## src/rtl/spi_minion.sv

```systemverilog
// SPI mode-0 minion: synchronizes cs/sclk/mosi into clk, shifts words MSB first,
// and bridges them to a val/rdy send stream (rx) and a val/rdy recv stream (tx).
module spi_minion #(
  parameter int nbits = 8
) (
  input  logic             clk,
  input  logic             reset,
  input  logic             cs,
  input  logic             sclk,
  input  logic             mosi,
  output logic             miso,
  input  logic [nbits-1:0] recv_msg,
  input  logic             recv_val,
  output logic             recv_rdy,
  output logic [nbits-1:0] send_msg,
  output logic             send_val,
  input  logic             send_rdy,
  output logic             overflow
);

  localparam int CW = $clog2(nbits + 1);

  typedef enum logic {IDLE, ACTIVE} state_t;

  state_t           state_q, state_d;
  logic [2:0]       cs_s, sclk_s;
  logic [1:0]       mosi_s;
  logic [nbits-1:0] shift_reg, tx_buf, word;
  logic [CW-1:0]    bit_cnt;
  logic             tx_full, rx_bit;
  logic             cs_fall, cs_rise, sclk_rise, sclk_fall;
  logic             word_start, do_sample, do_shift, word_done, send_free;

  // Two sync flops, third stage only feeds the edge detectors
  always_ff @(posedge clk) begin
    if (!reset) begin
      cs_s   <= 3'b111;
      sclk_s <= 3'b000;
      mosi_s <= 2'b00;
    end else begin
      cs_s   <= {cs_s[1:0], cs};
      sclk_s <= {sclk_s[1:0], sclk};
      mosi_s <= {mosi_s[0], mosi};
    end
  end

  assign cs_fall   =  cs_s[2]   & ~cs_s[1];
  assign cs_rise   = ~cs_s[2]   &  cs_s[1];
  assign sclk_rise = ~sclk_s[2] &  sclk_s[1];
  assign sclk_fall =  sclk_s[2] & ~sclk_s[1];

  assign recv_rdy  = !tx_full;
  assign word      = {shift_reg[nbits-2:0], rx_bit};
  assign send_free = !send_val || send_rdy;

  always_ff @(posedge clk) begin
    if (!reset) state_q <= IDLE;
    else        state_q <= state_d;
  end

  always_comb begin
    state_d = state_q;
    case (state_q)
      IDLE:    if (cs_fall) state_d = ACTIVE;
      ACTIVE:  if (cs_rise) state_d = IDLE;
      default: state_d = IDLE;
    endcase
  end

  // cs rising masks any sclk edge in the same cycle, so the word is discarded
  always_comb begin
    word_start = 1'b0;
    do_sample  = 1'b0;
    do_shift   = 1'b0;
    word_done  = 1'b0;
    case (state_q)
      IDLE: word_start = cs_fall;
      ACTIVE: if (!cs_rise) begin
        do_sample  = sclk_rise;
        do_shift   = sclk_fall;
        word_done  = sclk_fall && (bit_cnt == CW'(nbits - 1));
        word_start = word_done;
      end
      default: ;
    endcase
  end

  always_ff @(posedge clk) begin
    if (!reset) begin
      miso      <= 1'b0;
      send_msg  <= '0;
      send_val  <= 1'b0;
      overflow  <= 1'b0;
      tx_full   <= 1'b0;
      tx_buf    <= '0;
      shift_reg <= '0;
      bit_cnt   <= '0;
      rx_bit    <= 1'b0;
    end else begin
      miso     <= (state_q == ACTIVE && state_d == ACTIVE) ? shift_reg[nbits-1] : 1'b0;
      overflow <= 1'b0;
      if (word_start) begin
        shift_reg <= tx_full ? tx_buf : '0;
        tx_full   <= 1'b0;
        bit_cnt   <= '0;
      end else if (do_shift) begin
        shift_reg <= word;
        bit_cnt   <= bit_cnt + CW'(1);
      end
      if (do_sample) rx_bit <= mosi_s[1];
      // Load after the start so a same-cycle start consumes the old buffer
      if (recv_val && !tx_full) begin
        tx_buf  <= recv_msg;
        tx_full <= 1'b1;
      end
      if (send_val && send_rdy) send_val <= 1'b0;
      if (word_done) begin
        if (send_free) begin
          send_msg <= word;
          send_val <= 1'b1;
        end else begin
          overflow <= 1'b1;
        end
      end
    end
  end

endmodule

```

## config.mk

```make
export PLATFORM = ihp-sg13g2
export DESIGN_NAME = spi_minion
export DESIGN_NICKNAME = d
export VERILOG_FILES = /design/src/rtl/spi_minion.sv
export SDC_FILE = /design/constraint.sdc
export NUM_CORES = 1
export LEC_CHECK = 0
export BUFFER_PORTS_ARGS = -buffer_cell sg13g2_buf_2
export CAP_MARGIN = 20
export CORE_UTILIZATION = 30
export CTS_CLUSTER_SIZE = 6
export DETAILED_ROUTE_END_ITERATION = 10
export PLACE_DENSITY = 0.54
export SLEW_MARGIN = 20
export SYNTH_ARGS = -nofsm -noshare
export SYNTH_HDL_FRONTEND = slang
export SYNTH_SLANG_ARGS = --single-unit
```

## constraint.sdc

```tcl
create_clock -name clk -period 1.1 [get_ports clk]
set_input_delay 0.22 -clock clk [delete_from_list [all_inputs] [get_ports clk]]
set_output_delay 0.22 -clock clk [all_outputs]
set_load 0.01 [all_outputs]
```

Yosys cells after proc, flatten, opt, wreduce, memory -nomap -nowiden
Index checks and enable logic that the tools add are counted.
{"block": "op_classes", "eq_ne": 1, "add_sub_neg": 1, "n_bitwise": 10, "mux": 19, "reduce_logical": 13}
{"op": "two-way mux 8 bit", "n": 3}
{"op": "two-way mux 1 bit", "n": 14}
{"op": "inverter 1 bit", "n": 6}
{"op": "AND reduction 2 bit", "n": 3}
{"op": "adder 4 x 1 -> 4 bit, second input constant", "n": 1}
{"op": "bitwise AND 1 bit", "n": 4}
{"op": "equality test 4 x 3 -> 1 bit, second input constant", "n": 1}
{"op": "logical AND 1 bit", "n": 4}
{"op": "case mux 1 bit (2 select lines)", "n": 2}
{"op": "nonzero test 2 bit", "n": 2}
{"op": "logical NOT 1 bit", "n": 2}
{"op": "OR reduction 2 bit", "n": 1}
{"op": "logical OR 1 bit", "n": 1}
{"block": "word_totals", "regBits": 42}

Depth between registers and ports, before layout
Gate-level depths: netlist of the first run.
{"block": "depth", "depth_word": 7, "mapped_depth": 6}

Least setup slack after synthesis of the first run
OpenSTA, ideal clock, no wires.
{"block": "synth_path", "path_type": "register to register", "start": "register sclk_s[2]", "end": "register send_msg[7]", "period_less_slack_ps": 1046, "t_required_ps": 983, "t_arrival_ps": 929, "setup_time_ps": 117, "stages_incl_launch_ff": 7, "n_path_buf": 1, "setup_slack_ps": 54, "path_cell_list": "dfrbpq_1 > nor2b_2 > and4_2 > nand3_1 > buf_4 > mux2_1 > and2_1"}
{"block": "synth_between", "elab_chain_cells": 5}
{"item": "start, declared", "line": "26", "rtl": "logic [2:0] cs_s, sclk_s;"}
{"item": "start signal, assigned", "line": "42", "rtl": "sclk_s <= {sclk_s[1:0], sclk};"}
{"item": "bitwise AND 1 bit", "line": "50", "rtl": "assign sclk_fall = sclk_s[2] & ~sclk_s[1];"}
{"item": "logical AND 1 bit", "line": "81", "rtl": "word_done = sclk_fall && (bit_cnt == CW'(nbits - 1));"}
{"item": "two-way mux 1 bit", "line": "78", "rtl": "ACTIVE: if (!cs_rise) begin"}
{"item": "two-way mux 1 bit", "line": "76", "rtl": "case (state_q)"}
{"item": "AND reduction 2 bit (no source line)"}
{"item": "end signal, assigned", "line": "119", "rtl": "send_msg <= word;"}
{"item": "end, declared", "line": "15", "rtl": "output logic [nbits-1:0] send_msg,"}
Every way passes these cells.
A chain may end at the register's enable or synchronous reset.

Worst setup path in the final report of the first run
{"block": "layout_path", "start": "register sclk_s[2]", "end": "register send_msg[5]"}
The elaborated chain is that of the path after synthesis.

==> qor.csv, run 1 <==
metric;value;unit
Iter 0 DRT Violations;55;
highest-count cells in the layout ignoring fill and taps;tiehi, dfrbpq_1, a21oi_1, buf_2, buf_1;
final WL;5.36;mm
Largest delay share family, worst path;simple AND/OR/NAND/NOR gates;
outcome;finished, violations left;
register area;2060;um2
Max Cap Viol;0;
Lkg Pwr;422;nW
antenna fix cells;0;
Worst Setup SP;sclk_s[2];
Nets;282;
placed inst area;3980;um2
startpoint types;register;
Initial Utilization;31.3;%
Final Skew;0.00326;ns
layout cell share with drive strength beyond 1;17.0;%
WL Metal2;2.75;mm
Mean Syn Cell Area;19.1;um2
FF-to-FF Start;sclk_s[2];
placed cells;250;
PwrDens;698;nW/um2
core footprint;10800;um2
most common cell after layout, fill and taps aside;tiehi;
routed vias/inst;4.91;
post-route total power;2.93;mW
DR WL Metal4;23;um
Site Rows;27;
CTS max path bufs;2;
Reg2Reg Depth;6;
PortBufs;26;
Sink Count;42;
fmax;0.901;GHz
initial antenna violation count;0;
failing checks;setup timing;
final hold violation count;0;
Yosys Warn Count;1;
Crit Path Class;reg2reg;
final period utilization;101;%
Crit. End Element;register;
Critical Path Sink;send_msg[5];
Finished Core Util;38.9;%
fin. max-slew vios;0;
GRT overflow;0;
setup TNS;-0.00927;ns
Worst Tran Pin Value;0.187;ns
Post-route DRC;0;
Worst-path clk slew;0.04;ns
capturing point of the worst reg2reg path;send_msg[5];
sw power;0.444;mW
Die Ht;141;um
max_slew headroom;92.6;%
Final Cell Area;4200;um2
Pint;2.49;mW
# Taps;0;
largest net degree at the start of global routing;9;
FF-to-FF setup slack;-0.009;ns
Cells after Synth;177;
ANT nets after route;0;
Setup violations, final;1;
Critical Path RT;1.22;ns
io pins;27;
DR WL/cell;19.8;um
critical path's slowest cell;and4_2;
clock network power share;22.6;%
max-fanout violation count;0;
multi-input logic area;1210;um2
1st-pass router iterations;3;
Switching Fraction;15.1;%
Seq cells post-synth;42;
Comb pwr share;4.8;%
crit-path max FO;8;
Die ar.;19900;um2
non-filler cells in the finished layout;271;
crit path time final;1.11;ns
register area share after synthesis;60.9;%
vias;1330;
worst slack, placed;-0.00593;ns
area delta synth->final;24.3;%
worst skew pair latency;0.23;ns
total CTS buffers;9;
clk root buf;buf_4;
Final WS setup;-0.00927;ns
Synth cell types;27;
RSZ-0062 raised after global routing;true;
Metal3 wire len;2.58;mm
synthesized area;3380;um2
Die X;141;um
CTS tree;done;
cell chain of the critical path;nor2b_2 -> and4_2 -> nand3_1 -> buf_8 -> mux2_1 -> and2_1;
post-DP HPWL;4.09;mm
largest stage delay on the critical path;0.20;ns
global-route wire length before repair;8.29;mm
Fin Hold WS;0.138;ns
vias in the first global route;1364;
final-layout fill cell count;702;
maximum VDD drop;5.96;mV
worst hold stages;2;
Hold Crit Class;in2reg;
gpl congestion;0.492;
H-Tree Depth;3;
critical path depth in cells;6;
Worst EP arrival;1.22;ns
GRT Total Usage;3.95;%
Flop pwr share;72.7;%
WP buf/inv;1;
routing by layer:
metal	GRT usage (%)	up-vias	share of wire, %
Metal4	0	0	0.43
Metal3	6.59	4	48
Metal2	9.55	550	51
Metal5	0	-	0
Metal1	-	776	-
logic make-up after synthesis:
kind of cell	count (synthesis)	synth area share [%]
buf+inv	14	3.06
other cells	1	0.215
simple gates	68	18.2
compound gates	39	10.9
xor+xnor	3	1.29
mux	10	5.43
flops	42	60.9
cell type report:
cell class / instances / area share [%]
Sequential cell: 42 / 49.1
Multi-Input combinational cell: 120 / 28.8
Timing Repair Buffer: 48 / 10.4
Tie cell: 42 / 7.26
Clock buffer: 9 / 3.11
Clock inverter: 6 / 0.778
Inverter: 4 / 0.519
repair_timing:
item                                    4_1_cts  5_1_grt
pin swaps                                     1        0
setup buffers                                 2        4
endpoints found under the setup margin       13       20
endpoints found under the hold margin         0        0
gates resized for setup                       0        4
hold buffers                                  0        0
how the worst min path moves through the flow:
stage                    from         to  slack, ns
CTS                      sclk  sclk_s[0]       0.13
detailed placement  mosi_s[0]  mosi_s[1]       0.25
floorplan           mosi_s[0]  mosi_s[1]       0.25
finish                   sclk  sclk_s[0]       0.14
global placement    mosi_s[0]  mosi_s[1]       0.25
global route             sclk  sclk_s[0]       0.11
power groups by stage:
stage	Clock (mW)	Sequential [mW]	Combinational (mW)
detailed placement	0	2.15	0.138
CTS	0.688	2.13	0.139
global route	0.745	2.13	0.160
global placement	0	2.15	0.137
finish	0.661	2.13	0.140
floorplan	0	2.15	0.0929
synth_stat cells:
library cell   n  share of area [%]
a21o_1         2               0.75
a21oi_1       27                7.3
a21oi_2        1               0.43
a22oi_1        1               0.32
and2_1        17                4.6
and3_1         3                1.1
and4_2         1               0.48
buf_1          8                1.7
buf_2          1               0.27
buf_4          1               0.43
dfrbpq_1      42                 61
inv_1          4               0.64
mux2_1         9                4.8
mux2_2         1               0.59
nand2_1       13                2.8
nand2b_1      13                3.5
nand3_1       10                2.7
nand3b_1       1               0.38
nand4_1        1               0.32
nor2_1         5                1.1
nor2b_1        1               0.27
nor2b_2        1               0.38
nor3_1         1               0.27
nor4_1         1               0.32
o21ai_1        8                2.1
tiehi          1               0.21
xor2_1         3                1.3
Power figures use the tool's default switching activity.
==> run 2, diff against run 1 <==
==> constraint.sdc (replaced) <==
create_clock -name clk -period 1.1 [get_ports clk]
set_input_delay 0.055 -clock clk [delete_from_list [all_inputs] [get_ports clk]]
set_output_delay 0.055 -clock clk [all_outputs]
set_load 0.01 [all_outputs]
==> run 2 against run 1 <==
Compared with the run above: flip-flop and latch count unchanged; the run now ends clean; first-iteration DRC count down 44%; critical path depth unchanged; routed wire length down 0.45%; via count down 0.90%; global-route usage about the same; clock power up 0.8%.
==> qor.csv, run 2 (synthesized netlist as in run 1, its figures left out) <==
metric;value;unit;change
outcome;complete, no violations;;
max-fanout violation count;0;;unchanged
1st-pass router iterations;4;;+1
Final WS setup;0.0136;ns;+0.0229 ns
final period utilization;98.8;%;-2.1 points
highest-count cells in the layout ignoring fill and taps;tiehi, dfrbpq_1, a21oi_1;;
final-layout fill cell count;691;;-1.6%
Finished Core Util;40.5;%;+1.6 points
placed cells;248;;-0.80%
final WL;5.33;mm;-0.45%
Nets;290;;+2.8%
final hold violation count;0;;unchanged
routed vias/inst;4.72;;-3.7%
Die Ht;141;um;unchanged
worst skew pair latency;0.23;ns;about the same
ANT nets after route;0;;unchanged
# Taps;0;;unchanged
GRT overflow;0;;unchanged
Crit Path Class;reg2reg;;
io pins;27;;unchanged
total CTS buffers;9;;unchanged
antenna fix cells;0;;unchanged
multi-input logic area;1220;um2;+0.45%
CTS max path bufs;2;;unchanged
PortBufs;26;;unchanged
Sink Count;42;;unchanged
non-filler cells in the finished layout;279;;+3.0%
register area;2060;um2;unchanged
layout cell share with drive strength beyond 1;16.5;%;-0.49 points
max_slew headroom;92.7;%;+0.10 points
Die X;141;um;unchanged
placed inst area;3970;um2;-0.18%
fmax;0.920;GHz;+2.1%
crit-path max FO;8;;unchanged
Worst Tran Pin Value;0.184;ns;-0.00263 ns
worst slack, placed;-0.0127;ns;-0.00674 ns
gpl congestion;0.492;;about the same
Final Skew;0.00266;ns;-0.000595 ns
Post-route DRC;0;;unchanged
H-Tree Depth;3;;unchanged
vias;1318;;-0.90%
Critical Path RT;1.22;ns;about the same
global-route wire length before repair;8.31;mm;+0.25%
Initial Utilization;31.3;%;unchanged
Final Cell Area;4370;um2;+4.1%
startpoint types;register;;
maximum VDD drop;4.34;mV;-27%
Max Cap Viol;0;;unchanged
setup TNS;0;ns;+0.00927 ns
CTS tree;done;;
initial antenna violation count;0;;unchanged
GRT Total Usage;3.96;%;+0.010 points
PwrDens;677;nW/um2;-3.0%
core footprint;10800;um2;unchanged
post-DP HPWL;4.00;mm;-2.3%
Crit. End Element;register;;
Worst EP arrival;1.20;ns;-0.02 ns
Setup violations, final;0;;-1
vias in the first global route;1361;;-0.22%
DR WL/cell;19.1;um;-3.3%
clk root buf;buf_4;;
area delta synth->final;29.3;%;
crit path time final;1.09;ns;-0.0229 ns
Site Rows;27;;unchanged
Worst-path clk slew;0.04;ns;about the same
Iter 0 DRT Violations;31;;-44%
Die ar.;19900;um2;unchanged
fin. max-slew vios;0;;unchanged
largest net degree at the start of global routing;9;;unchanged
Lkg Pwr;417;nW;-1.2%
RSZ-0062 raised after global routing;true;;
Hold Crit Class;in2reg;;
most common cell after layout, fill and taps aside;tiehi;;
[run 2: metrics by stage]
stage | hold slack [ns] | power (mW)
floorplan | 0.146 | 2.24
detailed placement | 0.210 | 2.29
finish | 0.0174 | 2.96
CTS | 0.0165 | 2.98
global route | 0.00329 | 3.08
global placement | 0.212 | 2.29
[run 2: path summary, 6_finish.rpt]
path                            cells after the start  startpoint     endpoint  slack [ns]
worst max-delay path                                6   sclk_s[2]  send_msg[4]        0.01
worst min register to register                      1   sclk_s[0]    sclk_s[1]        0.26
worst max register to register                      6   sclk_s[2]  send_msg[4]        0.01
worst min-delay path                                2       reset      cs_s[1]        0.02
[run 2: repair_timing]
| action | in CTS | in global routing |
|---|---|---|
| endpoints found under the setup margin | 13 | 14 |
| setup buffers | 0 | 5 |
| gates resized for setup | 1 | 4 |
| pin swaps | 1 | 0 |
| gates cloned | 0 | 0 |
| hold buffers | 11 | 0 |
| hold endpoints to repair | 11 | 0 |
[run 2: final cells by class]
class / instances / area share (%)
Sequential cell: 42 / 47.2
Multi-Input combinational cell: 120 / 27.8
Timing Repair Buffer: 56 / 13.8
Tie cell: 42 / 6.98
Clock buffer: 9 / 2.99
Clock inverter: 6 / 0.748
Inverter: 4 / 0.499
[run 2: worst max-delay path, cell delays in order, from the launching register on]
cell,delay (ns)
dfrbpq_1,0.19
nor2b_2,0.14
and4_2,0.21
nand3_1,0.11
buf_8,0.12
mux2_1,0.13
and2_1,0.08
[run 2: routing by layer]
layer	wire, um	vias to the layer above	GRT usage [%]
Metal4	5	0	0
Metal5	0	-	0
Metal1	-	796	-
Metal2	2860	518	9.76
Metal3	2470	4	6.46
[run 2: where the power goes]
part / internal (mW) / switching, mW / total (mW)
logic: 0.0824 / 0.0814 / 0.164
registers: 2.11 / 0.0206 / 2.13
clock network: 0.317 / 0.349 / 0.666
total: 2.51 / 0.451 / 2.96
==> run 3, diff against run 2 <==
--- a/config.mk
+++ b/config.mk
@@ -7,10 +7,12 @@
 export LEC_CHECK = 0
 export BUFFER_PORTS_ARGS = -buffer_cell sg13g2_buf_2
 export CAP_MARGIN = 20
-export CORE_UTILIZATION = 30
+export CORE_UTILIZATION = 45
 export CTS_CLUSTER_SIZE = 6
 export DETAILED_ROUTE_END_ITERATION = 10
-export PLACE_DENSITY = 0.54
+export MAX_ROUTING_LAYER = Metal4
+export PLACE_DENSITY = 0.73
+export RECOVER_POWER = 50
 export SLEW_MARGIN = 20
 export SYNTH_ARGS = -nofsm -noshare
 export SYNTH_HDL_FRONTEND = slang
==> run 3 against run 2 <==
Compared with the run above: hold slack better by 0.025 ns; design area fell by 1.6%; first-iteration DRC count is 42% higher; combinational power is 2% lower; largest power group unchanged.
==> qor.csv, run 3 (synthesized netlist as in run 1, its figures left out) <==
metric;value;unit;change
initial antenna violation count;0;;unchanged
final WL;5.04;mm;-5.5%
routed vias/inst;4.95;;+4.8%
Post-route DRC;0;;unchanged
Crit. End Element;register;;
GRT Total Usage;7.24;%;+3.3 points
H-Tree Depth;3;;unchanged
RSZ-0062 raised after global routing;true;;
Die Ht;122;um;-14%
GRT overflow;0;;unchanged
1st-pass router iterations;4;;unchanged
Nets;286;;-1.4%
Initial Utilization;47.3;%;+16 points
Crit Path Class;reg2reg;;
CTS max path bufs;2;;unchanged
register area;2060;um2;about the same
# Taps;0;;unchanged
Lkg Pwr;196;nW;-53%
antenna fix cells;0;;unchanged
multi-input logic area;1210;um2;-0.30%
maximum VDD drop;5.12;mV;+18%
post-DP HPWL;3.81;mm;-4.8%
startpoint types;register;;
gpl congestion;0.584;;+19%
worst slack, placed;-0.00502;ns;+0.00765 ns
Hold Crit Class;in2reg;;
final-layout fill cell count;389;;-44%
Iter 0 DRT Violations;44;;+42%
Final WS setup;0.0391;ns;+0.0255 ns
CTS tree;done;;
fmax;0.943;GHz;+2.4%
Worst-path clk slew;0.04;ns;about the same
crit path time final;1.06;ns;-0.0255 ns
crit-path max FO;8;;unchanged
area delta synth->final;27.3;%;
final period utilization;96.4;%;-2.3 points
Worst Tran Pin Value;0.167;ns;-0.0175 ns
Critical Path RT;1.22;ns;about the same
Die ar.;14800;um2;-26%
global-route wire length before repair;8.32;mm;+0.18%
largest net degree at the start of global routing;9;;unchanged
max_slew headroom;93.4;%;+0.70 points
io pins;27;;unchanged
layout cell share with drive strength beyond 1;12.7;%;-3.8 points
clk root buf;buf_4;;
highest-count cells in the layout ignoring fill and taps;dfrbpq_1, tiehi, a21oi_1;;
Final Skew;0.00354;ns;+0.000876 ns
Sink Count;42;;unchanged
Setup violations, final;0;;unchanged
PwrDens;684;nW/um2;+0.95%
total CTS buffers;9;;unchanged
PortBufs;26;;unchanged
worst skew pair latency;0.23;ns;about the same
Finished Core Util;60.2;%;+20 points
Max Cap Viol;0;;unchanged
core footprint;7150;um2;-34%
final hold violation count;0;;unchanged
max-fanout violation count;0;;unchanged
Worst EP arrival;1.18;ns;-0.02 ns
Site Rows;22;;-19%
fin. max-slew vios;0;;unchanged
ANT nets after route;0;;unchanged
outcome;complete, no violations;;
DR WL/cell;18.3;um;-4.1%
vias in the first global route;1475;;+8.4%
vias;1361;;+3.3%
Die X;122;um;-14%
## run 3: worst max-delay path, cell delays in order (launching register included)
cell and delay [ns]:
dfrbpq_1 0.22, nand2b_1 0.11, and3_1 0.18, nand3_1 0.10
buf_4 0.12, mux2_1 0.14, and2_1 0.09
## run 3: what timing repair did
action	in CTS	in global routing
gates resized for setup	1	3
endpoints found under the setup margin	8	16
setup buffers	0	1
pin swaps	0	1
hold buffers	11	0
gates cloned	0	0
endpoints found under the hold margin	11	0
## run 3: power breakdown
part / internal [mW] / total [mW] / switching, mW
Sequential: 2.11 / 2.13 / 0.0211
Combinational: 0.0803 / 0.160 / 0.0801
Clock: 0.316 / 0.649 / 0.333
Total: 2.50 / 2.94 / 0.434
## run 3: cell type report
cell class / count / share of cell area [%]
Clock inverter: 6 / 0.760
Sequential cell: 42 / 47.9
Multi-Input combinational cell: 120 / 28.2
Tie cell: 42 / 7.09
Inverter: 4 / 0.507
Timing Repair Buffer: 52 / 12.5
Clock buffer: 9 / 3.04
## run 3: final timing paths
path              cells past startpoint       from  slack [ns]           to
hold / removal                        3   send_rdy        0.04     overflow
hold reg to reg                       1  sclk_s[0]        0.26    sclk_s[1]
setup reg to reg                      6    cs_s[2]        0.04  send_msg[7]
setup / recovery                      6    cs_s[2]        0.04  send_msg[7]
## run 3: metal layers
layer | wire length, um | GRT usage, %
Metal4 | 47 | 0
Metal2 | 2790 | 13.1
Metal5 | 0 | -
Metal3 | 2200 | 8.30
## run 3: stage by stage
stage / setup TNS [ns] / hold slack [ns] / cells / instance area (um2) / total power [mW]
floorplan: 0 / 0.146 / 218 / 3670 / 2.24
global placement: 0 / 0.210 / 248 / 3960 / 2.28
detailed placement: -0.00502 / 0.212 / 248 / 3960 / 2.29
CTS: 0 / 0.0430 / 274 / 4300 / 2.96
global route: -0.107 / 0.0391 / 275 / 4300 / 3.06
finish: 0 / 0.0423 / 275 / 4300 / 2.94
